## src/rtl/imem_load_ctrl_pkg.sv

```systemverilog
// Shared constants, FSM state type and state decode helper for the
// instruction-RAM load controller. IMEM_LOAD_CHECKSUM_EN adds the CHK state.
package imem_pkg;

  localparam int unsigned WORD_W = 22;
  localparam int unsigned ADDR_W = 22;
  localparam int unsigned DEPTH  = 101;
  localparam int unsigned IDX_W  = 7;

  // MOVER R0, #0 -- harmless filler fed to the core while stalled or out of range
  localparam logic [WORD_W-1:0] IMEM_NOP = 22'b1001101000000000000000;

  typedef enum logic [3:0] {
    IDLE,
    LEN,
    B2,
    B1,
    B0,
    WR,
    DONE,
    ERR
`ifdef IMEM_LOAD_CHECKSUM_EN
    ,
    CHK
`endif
  } state_e;

  // States in which the loader byte stream is being consumed
  function automatic logic takes_byte(input state_e s);
    case (s)
      LEN, B2, B1, B0: return 1'b1;
`ifdef IMEM_LOAD_CHECKSUM_EN
      CHK:             return 1'b1;
`endif
      default:         return 1'b0;
    endcase
  endfunction

endpackage

```

## src/rtl/imem_load_ctrl_if.sv

```systemverilog
// Byte-serial loader stream (valid/ready handshake).
interface imem_load_ctrl_if;
  logic       byte_valid;
  logic [7:0] byte_data;
  logic       byte_ready;

  modport master (output byte_valid, output byte_data, input  byte_ready);
  modport slave  (input  byte_valid, input  byte_data, output byte_ready);
endinterface

```

## src/rtl/imem_load_ctrl_assembler.sv

```systemverilog
// imem_word_assembler: three-byte shift register building one instruction
// word, plus a running XOR of every data byte of the current load.
module imem_word_assembler #(
  parameter int unsigned WORD_W = imem_pkg::WORD_W
) (
  input  logic              clk,
  input  logic              rst_n,
  input  logic              clr_i,
  input  logic              shift_i,
  input  logic [7:0]        byte_i,
  output logic [WORD_W-1:0] word_o,
  output logic [7:0]        csum_o
);

  logic [23:0] sr_q;
  logic [7:0]  csum_q;
  logic        unused_hi;

  // Shift in accepted data bytes MSB first; checksum restarts on each load
  always_ff @(posedge clk) begin
    if (!rst_n) begin
      sr_q   <= '0;
      csum_q <= '0;
    end else begin
      if (shift_i) begin
        sr_q <= {sr_q[15:0], byte_i};
      end
      if (clr_i) begin
        csum_q <= '0;
      end else if (shift_i) begin
        csum_q <= csum_q ^ byte_i;
      end
    end
  end

  // Top bits of the first byte are dropped: the word is only WORD_W wide
  assign word_o    = sr_q[WORD_W-1:0];
  assign csum_o    = csum_q;
  assign unused_hi = ^sr_q[23:WORD_W];

endmodule

```

## src/rtl/imem_load_ctrl.sv

```systemverilog
// imem_load_ctrl: fetch passthrough for the instruction RAM plus a byte-serial
// loader that stalls the core, writes words from index 0 upward and releases it.
// Optional IMEM_LOAD_CHECKSUM_EN: a trailing XOR checksum byte is verified.
module imem_load_ctrl
  import imem_pkg::*;
#(
  parameter int unsigned WORD_W = imem_pkg::WORD_W,
  parameter int unsigned ADDR_W = imem_pkg::ADDR_W,
  parameter int unsigned DEPTH  = imem_pkg::DEPTH,
  parameter int unsigned IDX_W  = imem_pkg::IDX_W
) (
  input  logic              clk,
  input  logic              rst_n,
  input  logic [ADDR_W-1:0] cpu_addr,
  output logic [WORD_W-1:0] cpu_instr,
  output logic              cpu_stall,
  input  logic              load_req,
  imem_load_ctrl_if.slave   ld,
  output logic [IDX_W-1:0]  mem_raddr,
  input  logic [WORD_W-1:0] mem_rdata,
  output logic              mem_we,
  output logic [IDX_W-1:0]  mem_waddr,
  output logic [WORD_W-1:0] mem_wdata,
  output logic              load_done,
  output logic              load_err,
  output logic [IDX_W-1:0]  words_loaded
);

  localparam logic [ADDR_W-3:0] DEPTH_IDX = (ADDR_W-2)'(DEPTH);
  localparam logic [7:0]        DEPTH_B   = 8'(DEPTH);
  localparam logic [IDX_W-1:0]  ONE_IDX   = IDX_W'(1);

  state_e            state_q, state_d;
  logic              cpu_stall_q, byte_ready_q, mem_we_q, load_done_q, load_err_q;
  logic [IDX_W-1:0]  waddr_q, words_q, n_q;
  logic              accept, start, asm_shift;
  logic [WORD_W-1:0] asm_word;
  logic [7:0]        asm_csum;
  logic              unused_addr;

  assign accept    = ld.byte_valid & byte_ready_q;
  assign start     = (state_q == IDLE) & load_req;
  assign asm_shift = accept & ((state_q == B2) | (state_q == B1) | (state_q == B0));

  imem_word_assembler #(.WORD_W(WORD_W)) u_asm (
    .clk     (clk),
    .rst_n   (rst_n),
    .clr_i   (start),
    .shift_i (asm_shift),
    .byte_i  (ld.byte_data),
    .word_o  (asm_word),
    .csum_o  (asm_csum)
  );

  // Next-state decode; outputs below are registered from state_d so they
  // line up with the state they belong to
  always_comb begin
    state_d = state_q;
    case (state_q)
      IDLE: if (load_req) state_d = LEN;
      LEN: begin
        if (accept) begin
          if ((ld.byte_data == 8'd0) || (ld.byte_data > DEPTH_B)) state_d = ERR;
          else                                                    state_d = B2;
        end
      end
      B2: if (accept) state_d = B1;
      B1: if (accept) state_d = B0;
      B0: if (accept) state_d = WR;
      WR: begin
        if ((words_q + ONE_IDX) == n_q) begin
`ifdef IMEM_LOAD_CHECKSUM_EN
          state_d = CHK;
`else
          state_d = DONE;
`endif
        end else begin
          state_d = B2;
        end
      end
`ifdef IMEM_LOAD_CHECKSUM_EN
      CHK: begin
        if (accept) begin
          if (ld.byte_data == asm_csum) state_d = DONE;
          else                          state_d = ERR;
        end
      end
`endif
      DONE:    state_d = IDLE;
      ERR:     state_d = IDLE;
      default: state_d = IDLE;
    endcase
  end

  // State register, registered control outputs and load bookkeeping
  always_ff @(posedge clk) begin
    if (!rst_n) begin
      state_q      <= IDLE;
      cpu_stall_q  <= 1'b0;
      byte_ready_q <= 1'b0;
      mem_we_q     <= 1'b0;
      load_done_q  <= 1'b0;
      load_err_q   <= 1'b0;
      waddr_q      <= '0;
      words_q      <= '0;
      n_q          <= '0;
    end else begin
      state_q      <= state_d;
      cpu_stall_q  <= (state_d != IDLE);
      byte_ready_q <= takes_byte(state_d);
      mem_we_q     <= (state_d == WR);
      load_done_q  <= (state_d == DONE);
      if (start) begin
        load_err_q <= 1'b0;
        words_q    <= '0;
        waddr_q    <= '0;
      end else begin
        if (state_d == ERR) load_err_q <= 1'b1;
        if (state_q == WR) begin
          waddr_q <= waddr_q + ONE_IDX;
          words_q <= words_q + ONE_IDX;
        end
      end
      if ((state_q == LEN) && accept) n_q <= ld.byte_data[IDX_W-1:0];
    end
  end

  // Fetch path: full word index is range-checked, not just the RAM index bits
  always_comb begin
    cpu_instr = mem_rdata;
    if (cpu_stall_q || (cpu_addr[ADDR_W-1:2] >= DEPTH_IDX)) cpu_instr = IMEM_NOP;
  end

  assign mem_raddr     = cpu_addr[IDX_W+1:2];
  assign unused_addr   = ^cpu_addr[1:0];
  assign cpu_stall     = cpu_stall_q;
  assign ld.byte_ready = byte_ready_q;
  assign mem_we        = mem_we_q;
  assign mem_waddr     = waddr_q;
  assign mem_wdata     = asm_word;
  assign load_done     = load_done_q;
  assign load_err      = load_err_q;
  assign words_loaded  = words_q;

`ifndef IMEM_LOAD_CHECKSUM_EN
  logic unused_csum;
  assign unused_csum = ^asm_csum;
`endif

endmodule
```

## src/flat_wrapper.sv

```systemverilog
// flat-port wrapper written by rule: the top's interface ports become plain ports
module imem_load_ctrl_flat import imem_pkg::*;
#(
  parameter int unsigned WORD_W = imem_pkg::WORD_W,
  parameter int unsigned ADDR_W = imem_pkg::ADDR_W,
  parameter int unsigned DEPTH  = imem_pkg::DEPTH,
  parameter int unsigned IDX_W  = imem_pkg::IDX_W
)
  (clk, rst_n, cpu_addr, cpu_instr, cpu_stall, load_req, mem_raddr, mem_rdata, mem_we, mem_waddr, mem_wdata, load_done, load_err, words_loaded, ld_byte_valid, ld_byte_data, ld_byte_ready);
  imem_load_ctrl_if ld_i ();
  input  logic clk;
  input  logic rst_n;
  input  logic [ADDR_W-1:0] cpu_addr;
  output logic [WORD_W-1:0] cpu_instr;
  output logic cpu_stall;
  input  logic load_req;
  output logic [IDX_W-1:0] mem_raddr;
  input  logic [WORD_W-1:0] mem_rdata;
  output logic mem_we;
  output logic [IDX_W-1:0] mem_waddr;
  output logic [WORD_W-1:0] mem_wdata;
  output logic load_done;
  output logic load_err;
  output logic [IDX_W-1:0] words_loaded;
  input wire logic [$bits(ld_i.byte_valid)-1:0] ld_byte_valid;
  input wire logic [$bits(ld_i.byte_data)-1:0] ld_byte_data;
  output wire logic [$bits(ld_i.byte_ready)-1:0] ld_byte_ready;
  assign ld_i.byte_valid = ld_byte_valid;
  assign ld_i.byte_data = ld_byte_data;
  assign ld_byte_ready = ld_i.byte_ready;
  imem_load_ctrl #(.WORD_W(WORD_W), .ADDR_W(ADDR_W), .DEPTH(DEPTH), .IDX_W(IDX_W)) u_core (.clk(clk), .rst_n(rst_n), .cpu_addr(cpu_addr), .cpu_instr(cpu_instr), .cpu_stall(cpu_stall), .load_req(load_req), .ld(ld_i), .mem_raddr(mem_raddr), .mem_rdata(mem_rdata), .mem_we(mem_we), .mem_waddr(mem_waddr), .mem_wdata(mem_wdata), .load_done(load_done), .load_err(load_err), .words_loaded(words_loaded));
endmodule
```

## config.mk

```make
export PLATFORM = ihp-sg13g2
export DESIGN_NAME = imem_load_ctrl_flat
export DESIGN_NICKNAME = d
export VERILOG_FILES = /design/src/rtl/imem_load_ctrl_pkg.sv /design/src/rtl/imem_load_ctrl_if.sv /design/src/rtl/imem_load_ctrl_assembler.sv /design/src/rtl/imem_load_ctrl.sv /design/src/flat_wrapper.sv
export SDC_FILE = /design/constraint.sdc
export NUM_CORES = 1
export LEC_CHECK = 0
export BUFFER_PORTS_ARGS = -buffer_cell sg13g2_buf_2
export CAP_MARGIN = 20
export CORE_MARGIN = 25
export CORE_UTILIZATION = 45
export DETAILED_ROUTE_END_ITERATION = 8
export PLACE_DENSITY_LB_ADDON = 0.2
export SKIP_LAST_GASP = 1
export SYNTH_ARGS = -nofsm -noshare
export SYNTH_HDL_FRONTEND = slang
export SYNTH_SLANG_ARGS = --single-unit
```

## constraint.sdc

```tcl
create_clock -name clk -period 1.2 [get_ports clk]
set_input_delay 0.06 -clock clk [delete_from_list [all_inputs] [get_ports clk]]
set_output_delay 0.06 -clock clk [all_outputs]
set_load 0.02 [all_outputs]
```

==> results.sh, run 1 <==
export IMPL_status="finished with violations"
export IMPL_violations="negative setup slack"
export IMPL_mostFrequentLayoutCells="buf_2, tiehi, dfrbpq_1"
export IMPL_cts_reportedPaths_clkPinSlew_ns=0.05
export IMPL_ys_seq_area_frac=0.493
export IMPL_worstSetupStartpointType="flip-flop"
export IMPL_rows=27
export IMPL_synth_distinct_cells=30
export IMPL_vias=2552
export IMPL_numPortBuffers=123
export IMPL_wl_metal2_um=6050
export IMPL_power_density_nw_per_um2=480
export IMPL_synth_seq_cells=51
export IMPL_hpwl_um=10200
export IMPL_multi_input_area_um2=2340
export IMPL_syn_inst=304
export IMPL_coreArea_um2=10800
export IMPL_register_area_um2=2510
export IMPL_grt_max_degree=9
export IMPL_fillers=591
export IMPL_place_congestion=0.650
export IMPL_start_util=0.470
export IMPL_holdCritPathClass="primary input to flip-flop"
export IMPL_final_cells=510
export IMPL_syn2layout_area_growth_pct=37.9
export IMPL_finalSetupViolations=2
export IMPL_boundaryPins=126
export IMPL_die_w_um=156
export IMPL_cts_tree="done"
export IMPL_cts_htree_levels=3
export IMPL_dp_cells=493
export IMPL_cts_sinks=51
export IMPL_finalCriticalPeriod_ns=1.20
export IMPL_drc=0
export IMPL_grt_overflow=0
export IMPL_tap_cells=0
export IMPL_crit_chain="nor4_2 > nand4_1 > nor2_2 > buf_8 > and2_1 > buf_2"
export IMPL_relSlewSlack=0.902
export IMPL_critical_path_class="flip-flop to output port"
export IMPL_final_common_cell="buf_2"
export IMPL_required_ns=1.14
export IMPL_drv_slew=0
export IMPL_detail_route_first_pass_iterations=4
export IMPL_initialDrtViolationCount=123
export IMPL_slowest_stage="dfrbpq_1"
export IMPL_fmax_mhz=833
export IMPL_fin_ws_ns=-0.000593
export IMPL_clockBufferDepth=2
export IMPL_pre_cts_ws_ns=0.00840
export IMPL_worst_slew_pin_slew_ns=0.246
export IMPL_grt_pass1_wl_um=18100
export IMPL_maxCapViolations=0
export IMPL_yosysWarnings=1
export IMPL_die_y_um=156
export IMPL_drt_wirelength_per_cell_um=23.7
export IMPL_cts_buffers_inserted=9
export IMPL_syn_cell_area_um2=5060
export IMPL_antenna_found_initial=0
export IMPL_syn_avg_cell_area_um2=16.7
export IMPL_path_max_fanout=8
export IMPL_drive_above_1_share=0.306
export IMPL_crit_arrival_ns=1.14
export IMPL_power_w=0.00335
export IMPL_ir_drop_v=0.0125
export IMPL_drt_total_wl_um=12100
export IMPL_hold_violations=0
export IMPL_nets=563
export IMPL_routed_via_density=5.00
export IMPL_topRoutingLayerUsed="Metal4"
export IMPL_clk_latency_ns=0.23
export IMPL_grt_pass1_vias=2645
export IMPL_grt_usage=0.0669
export IMPL_cts_root_buf="buf_4"
export IMPL_synth_flop_cell="dfrbpq_1"
export IMPL_cp_end_kind="output port"
export IMPL_layout_worst_path_cycle_share=1.00
export IMPL_finClkSkew_ns=0.00172
export IMPL_metal3_wirelength_um=5810
export IMPL_final_antenna_net_count=0
export IMPL_cpPeakStageDelay_ns=0.19
export IMPL_leakage_nw=269
export IMPL_metal4WireLength_um=210
export IMPL_n_antenna_cell=0
export IMPL_reg2reg_slack_ns=0.01
export IMPL_drv_fanout=0
export IMPL_dieArea_um2=24400
export IMPL_rsz0062_at_grt="yes"
## synthesized netlist by cell type, types with 2 or more instances
library cell   n  share of area
dfrbpq_1      51           0.49
and2_1        43          0.077
nor2_1        30          0.043
mux2_1        25          0.090
nand2_1       21          0.030
buf_1         18          0.026
nand2b_1      15          0.027
a21oi_1       13          0.023
xnor2_1       11          0.032
inv_1          9         0.0097
nand4_1        9          0.019
xor2_1         9          0.026
o21ai_1        8          0.014
nand3_1        7          0.013
nor2b_1        5         0.0090
nor3_1         5         0.0090
a21o_1         4          0.010
nor4_1         4         0.0086
buf_2          3         0.0054
buf_4          2         0.0057
nand3b_1       2         0.0050
or4_1          2         0.0057
## critical path, delay by kind of cell, from the launching register on
family | cells | cell delay [ns]
flip-flops | 1 | 0.19
AND/OR/NAND/NOR | 4 | 0.49
buffers and inverters | 2 | 0.24
## routing by layer
metal	track usage	up-vias
Metal4	0	0
Metal3	0.109	47
Metal1	-	1401
Metal2	0.164	1104
Metal5	0	-
## final timing paths
check                              start               end  depth (start not counted)
hold reg to reg          u_core.load_err   u_core.load_err                          2
setup / recovery        u_core.cpu_stall     cpu_instr[14]                          6
setup reg to reg  u_core.words_loaded[3]  u_core.load_done                          7
hold / removal           ld_byte_data[4]     u_core.n_q[4]                          3
## through the flow
step,utilization,area [um^2],hold WS [ns],setup TNS [ns]
2_1_floorplan,-,5430,0.163,0
3_3_place_gp,0.620,6680,0.249,0
3_5_place_dp,0.620,6680,0.249,0
4_1_cts,0.638,6880,0.00961,-0.117
5_1_grt,0.648,6990,0.00657,-2.16
6_report,0.648,6990,0.0179,-0.000659
## where the power goes
group / switching (W) / internal, W
Sequential: 0.0000235 / 0.00234
Combinational: 0.000177 / 0.000150
Clock: 0.000375 / 0.000289
## timing repair
item	CTS	global route
gates resized for setup	1	13
hold buffers	1	0
setup endpoints to repair	24	37
setup buffers	2	0
pin swaps	5	5
cloned	0	0
endpoints found under the hold margin	1	0
## state kept, by name, indices dropped and copies added (netlist names)
name	cells
u_core.mem_we	1
u_core.ld.byte_ready	1
u_core.u_asm.sr_q	22
u_core.words_loaded	7
u_core.cpu_stall	1
u_core.load_err	1
u_core.state_q	3
u_core.n_q	7
u_core.load_done	1
u_core.mem_waddr	7
## kinds of logic (layout without fill, tap and decap cells)
family | count (synthesis) | count (layout) | synth area share
flops | 51 | 51 | 0.493
other cells | 1 | 51 | 0.00143
xor+xnor | 20 | 20 | 0.0573
mux | 25 | 25 | 0.0896
simple gates | 148 | 148 | 0.259
buf+inv | 32 | 188 | 0.0466
compound gates | 27 | 27 | 0.0527
## final cells by class
type / instances / area share
Clock buffer: 9 / 0.0187
Clock inverter: 5 / 0.00390
Inverter: 9 / 0.00701
Multi-Input combinational cell: 220 / 0.335
Sequential cell: 51 / 0.359
Tie cell: 51 / 0.0530
Timing Repair Buffer: 165 / 0.224
No activity file was read; power rests on OpenSTA's default activity.
==> inputs of run 2 (changes only) <==
Settings changed: ABC_AREA from default to 1, CORE_UTILIZATION 45 to 44.
==> results.sh, run 2 <==
export IMPL_status="finished with violations"
export IMPL_violations="negative setup slack"
export IMPL_clockPowerShare=0.199
export IMPL_min_from="rst_n"
export IMPL_relSlewSlack=0.930
export IMPL_cts_buffers_inserted=9
export IMPL_register_area_um2=2510
export IMPL_cts_root_buf="buf_4"
export IMPL_fmax_mhz=823
export IMPL_fillers=578
export IMPL_path_max_fanout=4
export IMPL_hpwl_um=10200
export IMPL_synth_flop_cell="dfrbpq_1"
export IMPL_yosysTopAreaCell="dfrbpq_1"
export IMPL_p_comb_frac=0.094
export IMPL_multi_input_area_um2=2010
export IMPL_cts_sinks=51
export IMPL_reg2reg_slack_ns=-0.01
export IMPL_r2r_start="u_core.words_loaded[1]"
export IMPL_place_congestion=0.489
export IMPL_ir_drop_v=0.00549
export IMPL_synth_xor_area_frac=0.00897
export IMPL_crit_arrival_ns=1.32
export IMPL_required_ns=1.31
export IMPL_grt_overflow=0
export IMPL_syn_cell_area_um2=4860
export IMPL_critical_path_class="flip-flop to flip-flop"
export IMPL_grt_pass1_wl_um=18800
export IMPL_initialDrtViolationCount=220
export IMPL_worstSetupStartpointType="flip-flop"
export IMPL_reg2reg_depth=12
export IMPL_crit_buf_inv=1
export IMPL_internal_power_w=0.00278
export IMPL_regMostFlops="u_core.u_asm.sr_q"
export IMPL_die_w_um=155
export IMPL_rows=27
export IMPL_worst_slew_pin_slew_ns=0.176
export IMPL_syn_inst=335
export IMPL_routed_via_density=4.86
export IMPL_detail_route_first_pass_iterations=4
export IMPL_cts_hold_buf=0
export IMPL_power_w=0.00335
export IMPL_metal4WireLength_um=297
export IMPL_coreArea_um2=10600
export IMPL_synthTopCellsByCount="dfrbpq_1, inv_1, a21oi_1"
export IMPL_numPortBuffers=123
export IMPL_maxCapViolations=0
export IMPL_synth_distinct_cells=26
export IMPL_synth_mux_area_frac=0
export IMPL_final_util=0.679
export IMPL_cts_htree_levels=3
export IMPL_grt_pass1_vias=2728
export IMPL_largest_reg_flops=22
export IMPL_boundaryPins=126
export IMPL_holdCritPathClass="primary input to flip-flop"
export IMPL_ys_seq_area_frac=0.514
export IMPL_drc=0
export IMPL_tap_cells=0
export IMPL_wl_metal2_um=8570
export IMPL_drv_fanout=0
export IMPL_synthTopCellsByArea="dfrbpq_1, a21oi_1, o21ai_1, inv_1, nand2_1"
export IMPL_worst_hold_path_endpoint="u_core.u_asm.sr_q[2]"
export IMPL_syn_avg_cell_area_um2=14.5
export IMPL_clockBufferDepth=2
export IMPL_dieArea_um2=24000
export IMPL_synth_most_common_cell="dfrbpq_1"
export IMPL_synth_compound_area_frac=0.154
export IMPL_n_antenna_cell=0
export IMPL_slowest_stage="dfrbpq_2"
export IMPL_hold_violations=0
export IMPL_fin_ws_ns=-0.0144
export IMPL_cpPeakStageDelay_ns=0.21
export IMPL_die_y_um=155
export IMPL_metal3_wirelength_um=3680
export IMPL_nets=625
export IMPL_seqPwrFrac=0.707
export IMPL_power_density_nw_per_um2=464
export IMPL_drt_wirelength_per_cell_um=22.0
export IMPL_finalCriticalPeriod_ns=1.21
export IMPL_p_switching_w=0.000571
export IMPL_timing_rr_end="u_core.ld.byte_ready"
export IMPL_yosysWarnings=1
export IMPL_drt_total_wl_um=12600
export IMPL_drive_above_1_share=0.371
export IMPL_syn2layout_area_growth_pct=48.6
export IMPL_drv_slew=0
export IMPL_final_antenna_net_count=0
export IMPL_cp_end_kind="flip-flop"
export IMPL_hold_ws_ns=0.0334
export IMPL_synth_comb_area_leader="simple AND/OR/NAND/NOR gates"
export IMPL_finalSetupViolations=1
export IMPL_cts_tree="done"
export IMPL_cts_reportedPaths_clkPinSlew_ns=0.05
export IMPL_finClkSkew_ns=0.00369
export IMPL_grt_max_degree=9
export IMPL_mostFrequentLayoutCells="buf_2, tiehi, inv_1, buf_1, dfrbpq_1"
export IMPL_vias=2778
export IMPL_final_common_cell="buf_2"
export IMPL_rsz0062_at_grt="yes"
export IMPL_antenna_found_initial=0
export IMPL_layout_worst_path_cycle_share=1.01
export IMPL_synth_seq_cells=51
export IMPL_yosys_area_top_type_share=0.514
export IMPL_cpMostUsedCell="nand2_2"
export IMPL_clk_latency_ns=0.23
export IMPL_crit_family="simple AND/OR/NAND/NOR gates"
export IMPL_yosys_area_share_simple=0.226
export IMPL_crit_chain="nand2_2 > nor2_2 > nand4_1 > inv_1 > nand2b_1 > nand3_1 > nand2_2 > nand2_2 > nand2_2 > nand2_1 > nand3_1 > a21oi_1"
export IMPL_swShare=0.170
export IMPL_leakage_nw=250
export IMPL_min_path_cells=3
export IMPL_grt_usage=0.0704
export IMPL_start_util=0.457
run 2: cells by family (layout without fill, tap and decap cells):
group	Yosys count	after routing
and+or+nand+nor	126	126
xor gates and xnor gates	3	3
AOI/OAI and AO/OA	82	82
DFF	51	51
buffers and inverters	72	259
other	1	51
run 2: per-stage QoR:
| stage | cells | worst slack [ns] | TNS (ns) | area (um^2) |
|---|---|---|---|---|
| after floorplan | 385 | 0.0102 | 0 | 5220 |
| after global placement | 530 | 0.0214 | 0 | 6500 |
| after detailed placement | 530 | -0.0548 | -0.0870 | 6500 |
| after CTS | 568 | -0.0267 | -0.0477 | 6910 |
| after global routing | 572 | -0.149 | -3.01 | 7220 |
| final | 572 | -0.0144 | -0.0144 | 7220 |
run 2: what timing repair did:
item | in CTS | in global routing
endpoints found under the setup margin | 23 | 54
gates resized for setup | 19 | 48
setup buffers | 25 | 10
pin swaps | 13 | 15
run 2: per-layer routing:
| metal | track usage | part of all wire | up-vias |
|---|---|---|---|
| Metal1 | - | - | 1532 |
| Metal2 | 0.215 | 0.68 | 1182 |
| Metal3 | 0.0822 | 0.29 | 61 |
| Metal4 | 0 | 0.024 | 3 |
| Metal5 | 0 | 0.0038 | - |
run 2: worst register-to-register path: stages (launching register included):
cell and delay, ns:
dfrbpq_2 0.21, nand2_2 0.06, nor2_2 0.08, nand4_1 0.18, inv_1 0.07, nand2b_1 0.09, nand3_1 0.06, nand2_2 0.05
nand2_2 0.05, nand2_2 0.05, nand2_1 0.04, nand3_1 0.08, a21oi_1 0.08
run 2: power groups by stage:
stage | Clock, W | Combinational (W) | Sequential [W]
floorplan | 0 | 0.000147 | 0.00241
global placement | 0 | 0.000274 | 0.00240
detailed placement | 0 | 0.000284 | 0.00240
CTS | 0.000691 | 0.000292 | 0.00237
global route | 0.000758 | 0.000352 | 0.00237
finish | 0.000667 | 0.000316 | 0.00237
run 2: layout make-up:
class                   count  area share
inverters                  53      0.0435
flip-flops and latches     51       0.348
tie cells                  51      0.0513
clock buffers               9      0.0181
multi-input cells         211       0.278
clock inverters             5     0.00377
repair buffers            192       0.257
run 2: how the worst max path moves through the flow:
stage / startpoint / to / slack, ns / cells after the start
floorplan: u_core.words_loaded[0] / u_core.ld.byte_ready / 0.01 / 11
global placement: u_core.words_loaded[0] / u_core.ld.byte_ready / 0.02 / 12
detailed placement: u_core.words_loaded[0] / u_core.ld.byte_ready / -0.05 / 12
CTS: u_core.words_loaded[0] / u_core.ld.byte_ready / -0.03 / 12
global route: u_core.words_loaded[1] / u_core.ld.byte_ready / -0.15 / 12
finish: u_core.words_loaded[1] / u_core.ld.byte_ready / -0.01 / 12
==> inputs of run 3 (changes only) <==
Settings changed: MAX_ROUTING_LAYER from default to Metal4.
==> results.sh, run 3 (synthesis results as in run 2) <==
export IMPL_status="finished with violations"
export IMPL_violations="negative setup slack"
export IMPL_rsz0062_at_grt="yes"
export IMPL_grt_pass1_vias=2751
export IMPL_fmax_mhz=830
export IMPL_cts_hold_buf=0
export IMPL_cts_tree="done"
export IMPL_drv_fanout=0
export IMPL_regMostFlops="u_core.u_asm.sr_q"
export IMPL_coreArea_um2=10600
export IMPL_holdCritPathClass="primary input to flip-flop"
export IMPL_die_w_um=155
export IMPL_largest_reg_flops=22
export IMPL_cpPeakStageDelay_ns=0.21
export IMPL_finClkSkew_ns=0.00449
export IMPL_drv_slew=0
export IMPL_power_density_nw_per_um2=464
export IMPL_clockPowerShare=0.198
export IMPL_final_antenna_net_count=0
export IMPL_n_antenna_cell=0
export IMPL_crit_arrival_ns=1.31
export IMPL_leakage_nw=250
export IMPL_drc=0
export IMPL_cts_htree_levels=3
export IMPL_fillers=578
export IMPL_start_util=0.457
export IMPL_routed_via_density=4.83
export IMPL_mostFrequentLayoutCells="buf_2, tiehi, inv_1, buf_1, dfrbpq_1"
export IMPL_p_switching_w=0.000568
export IMPL_seqPwrFrac=0.707
export IMPL_hold_violations=0
export IMPL_boundaryPins=126
export IMPL_power_w=0.00335
export IMPL_path_max_fanout=4
export IMPL_drive_above_1_share=0.371
export IMPL_final_area_um2=7220
export IMPL_syn2layout_area_growth_pct=48.6
export IMPL_cpMostUsedCell="nand2_2"
export IMPL_finalCriticalPeriod_ns=1.20
export IMPL_drt_total_wl_um=12600
export IMPL_crit_buf_inv=1
export IMPL_worst_slew_pin_slew_ns=0.176
export IMPL_nets=625
export IMPL_cts_reportedPaths_clkPinSlew_ns=0.05
export IMPL_place_congestion=0.604
export IMPL_internal_power_w=0.00278
export IMPL_ir_drop_v=0.00548
export IMPL_p_comb_frac=0.094
export IMPL_final_util=0.679
export IMPL_drt_wirelength_per_cell_um=22.0
export IMPL_worstSetupStartpointType="flip-flop"
export IMPL_grt_pass1_wl_um=18900
export IMPL_finalSetupTns_ns=-0.00478
export IMPL_crit_chain="nand2_2 > nor2_2 > nand4_1 > inv_1 > nand2b_1 > nand3_1 > nand2_2 > nand2_2 > nand2_2 > nand2_1 > nand3_1 > a21oi_1"
export IMPL_antenna_found_initial=0
export IMPL_clk_latency_ns=0.23
export IMPL_final_common_cell="buf_2"
export IMPL_crit_family="simple AND/OR/NAND/NOR gates"
export IMPL_grt_max_degree=9
export IMPL_die_y_um=155
export IMPL_clockBufferDepth=2
export IMPL_swShare=0.170
export IMPL_relSlewSlack=0.930
export IMPL_required_ns=1.31
export IMPL_fin_ws_ns=-0.00478
export IMPL_finalSetupViolations=1
export IMPL_initialDrtViolationCount=207
export IMPL_numPortBuffers=123
export IMPL_layout_worst_path_cycle_share=1.00
export IMPL_critical_path_class="flip-flop to flip-flop"
export IMPL_maxCapViolations=0
export IMPL_postPlaceCellArea_um2=6500
export IMPL_grt_overflow=0
export IMPL_cts_root_buf="buf_4"
export IMPL_dieArea_um2=24000
export IMPL_cp_end_kind="flip-flop"
export IMPL_cts_buffers_inserted=9
export IMPL_hold_ws_ns=0.0399
export IMPL_hpwl_um=10200
export IMPL_detail_route_first_pass_iterations=4
export IMPL_vias=2761
export IMPL_slowest_stage="dfrbpq_2"
export IMPL_grt_usage=0.0979
export IMPL_cts_sinks=51
export IMPL_rows=27
export IMPL_tap_cells=0
-- run 3: cell counts in the layout (fill, tap and decap cells not counted) --
No cell type changed its count.
-- run 3: final timing paths --
path | endpoint | depth (start not counted) | slack [ns] | from
worst min-delay path | u_core.u_asm.sr_q[2] | 3 | 0.04 | rst_n
worst min register to register | u_core.u_asm.sr_q[21] | 2 | 0.29 | u_core.u_asm.sr_q[21]
worst max register to register | u_core.ld.byte_ready | 12 | -0.005 | u_core.words_loaded[1]
worst max-delay path | u_core.ld.byte_ready | 12 | -0.005 | u_core.words_loaded[1]
-- run 3: layer usage --
metal	up-vias	track usage	routed length, um
Metal1	1533	-	-
Metal3	59	0.0803	3740
Metal2	1169	0.219	8440
Metal4	0	0	400
Metal5	-	-	0
-- run 3: cell type report --
class                           count  area [um^2]  area share
Sequential cell                    51         2510       0.348
Timing Repair Buffer              192         1860       0.257
Tie cell                           51          370      0.0513
Clock buffer                        9          131      0.0181
Multi-Input combinational cell    211         2010       0.278
Inverter                           53          314      0.0435
Clock inverter                      5         27.2     0.00377
-- run 3: what timing repair did --
item | 4_1_cts | 5_1_grt
setup buffers | 25 | 10
endpoints found under the setup margin | 23 | 54
resized for setup | 19 | 48
pin swaps | 13 | 15
-- run 3: power by group through the flow --
stage | combinational [W] | clock, W | sequential [W]
3_3_place_gp | 0.000274 | 0 | 0.00240
2_1_floorplan | 0.000147 | 0 | 0.00241
3_5_place_dp | 0.000284 | 0 | 0.00240
4_1_cts | 0.000292 | 0.000691 | 0.00237
6_report | 0.000316 | 0.000664 | 0.00237
5_1_grt | 0.000352 | 0.000760 | 0.00237
-- run 3: worst reg2reg max path, stage by stage (launching register included) --
cell      delay [ns]
dfrbpq_2        0.21
nand2_2         0.06
nor2_2          0.07
nand4_1         0.17
inv_1           0.06
nand2b_1        0.09
nand3_1         0.07
nand2_2         0.05
nand2_2         0.05
nand2_2         0.05
nand2_1         0.04
nand3_1         0.07
a21oi_1         0.07
-- run 3: through the flow --
step / setup slack [ns] / instances
floorplan: 0.0102 / 385
global placement: 0.0214 / 530
detailed placement: -0.0548 / 530
CTS: -0.0267 / 568
global route: -0.150 / 572
finish: -0.00478 / 572
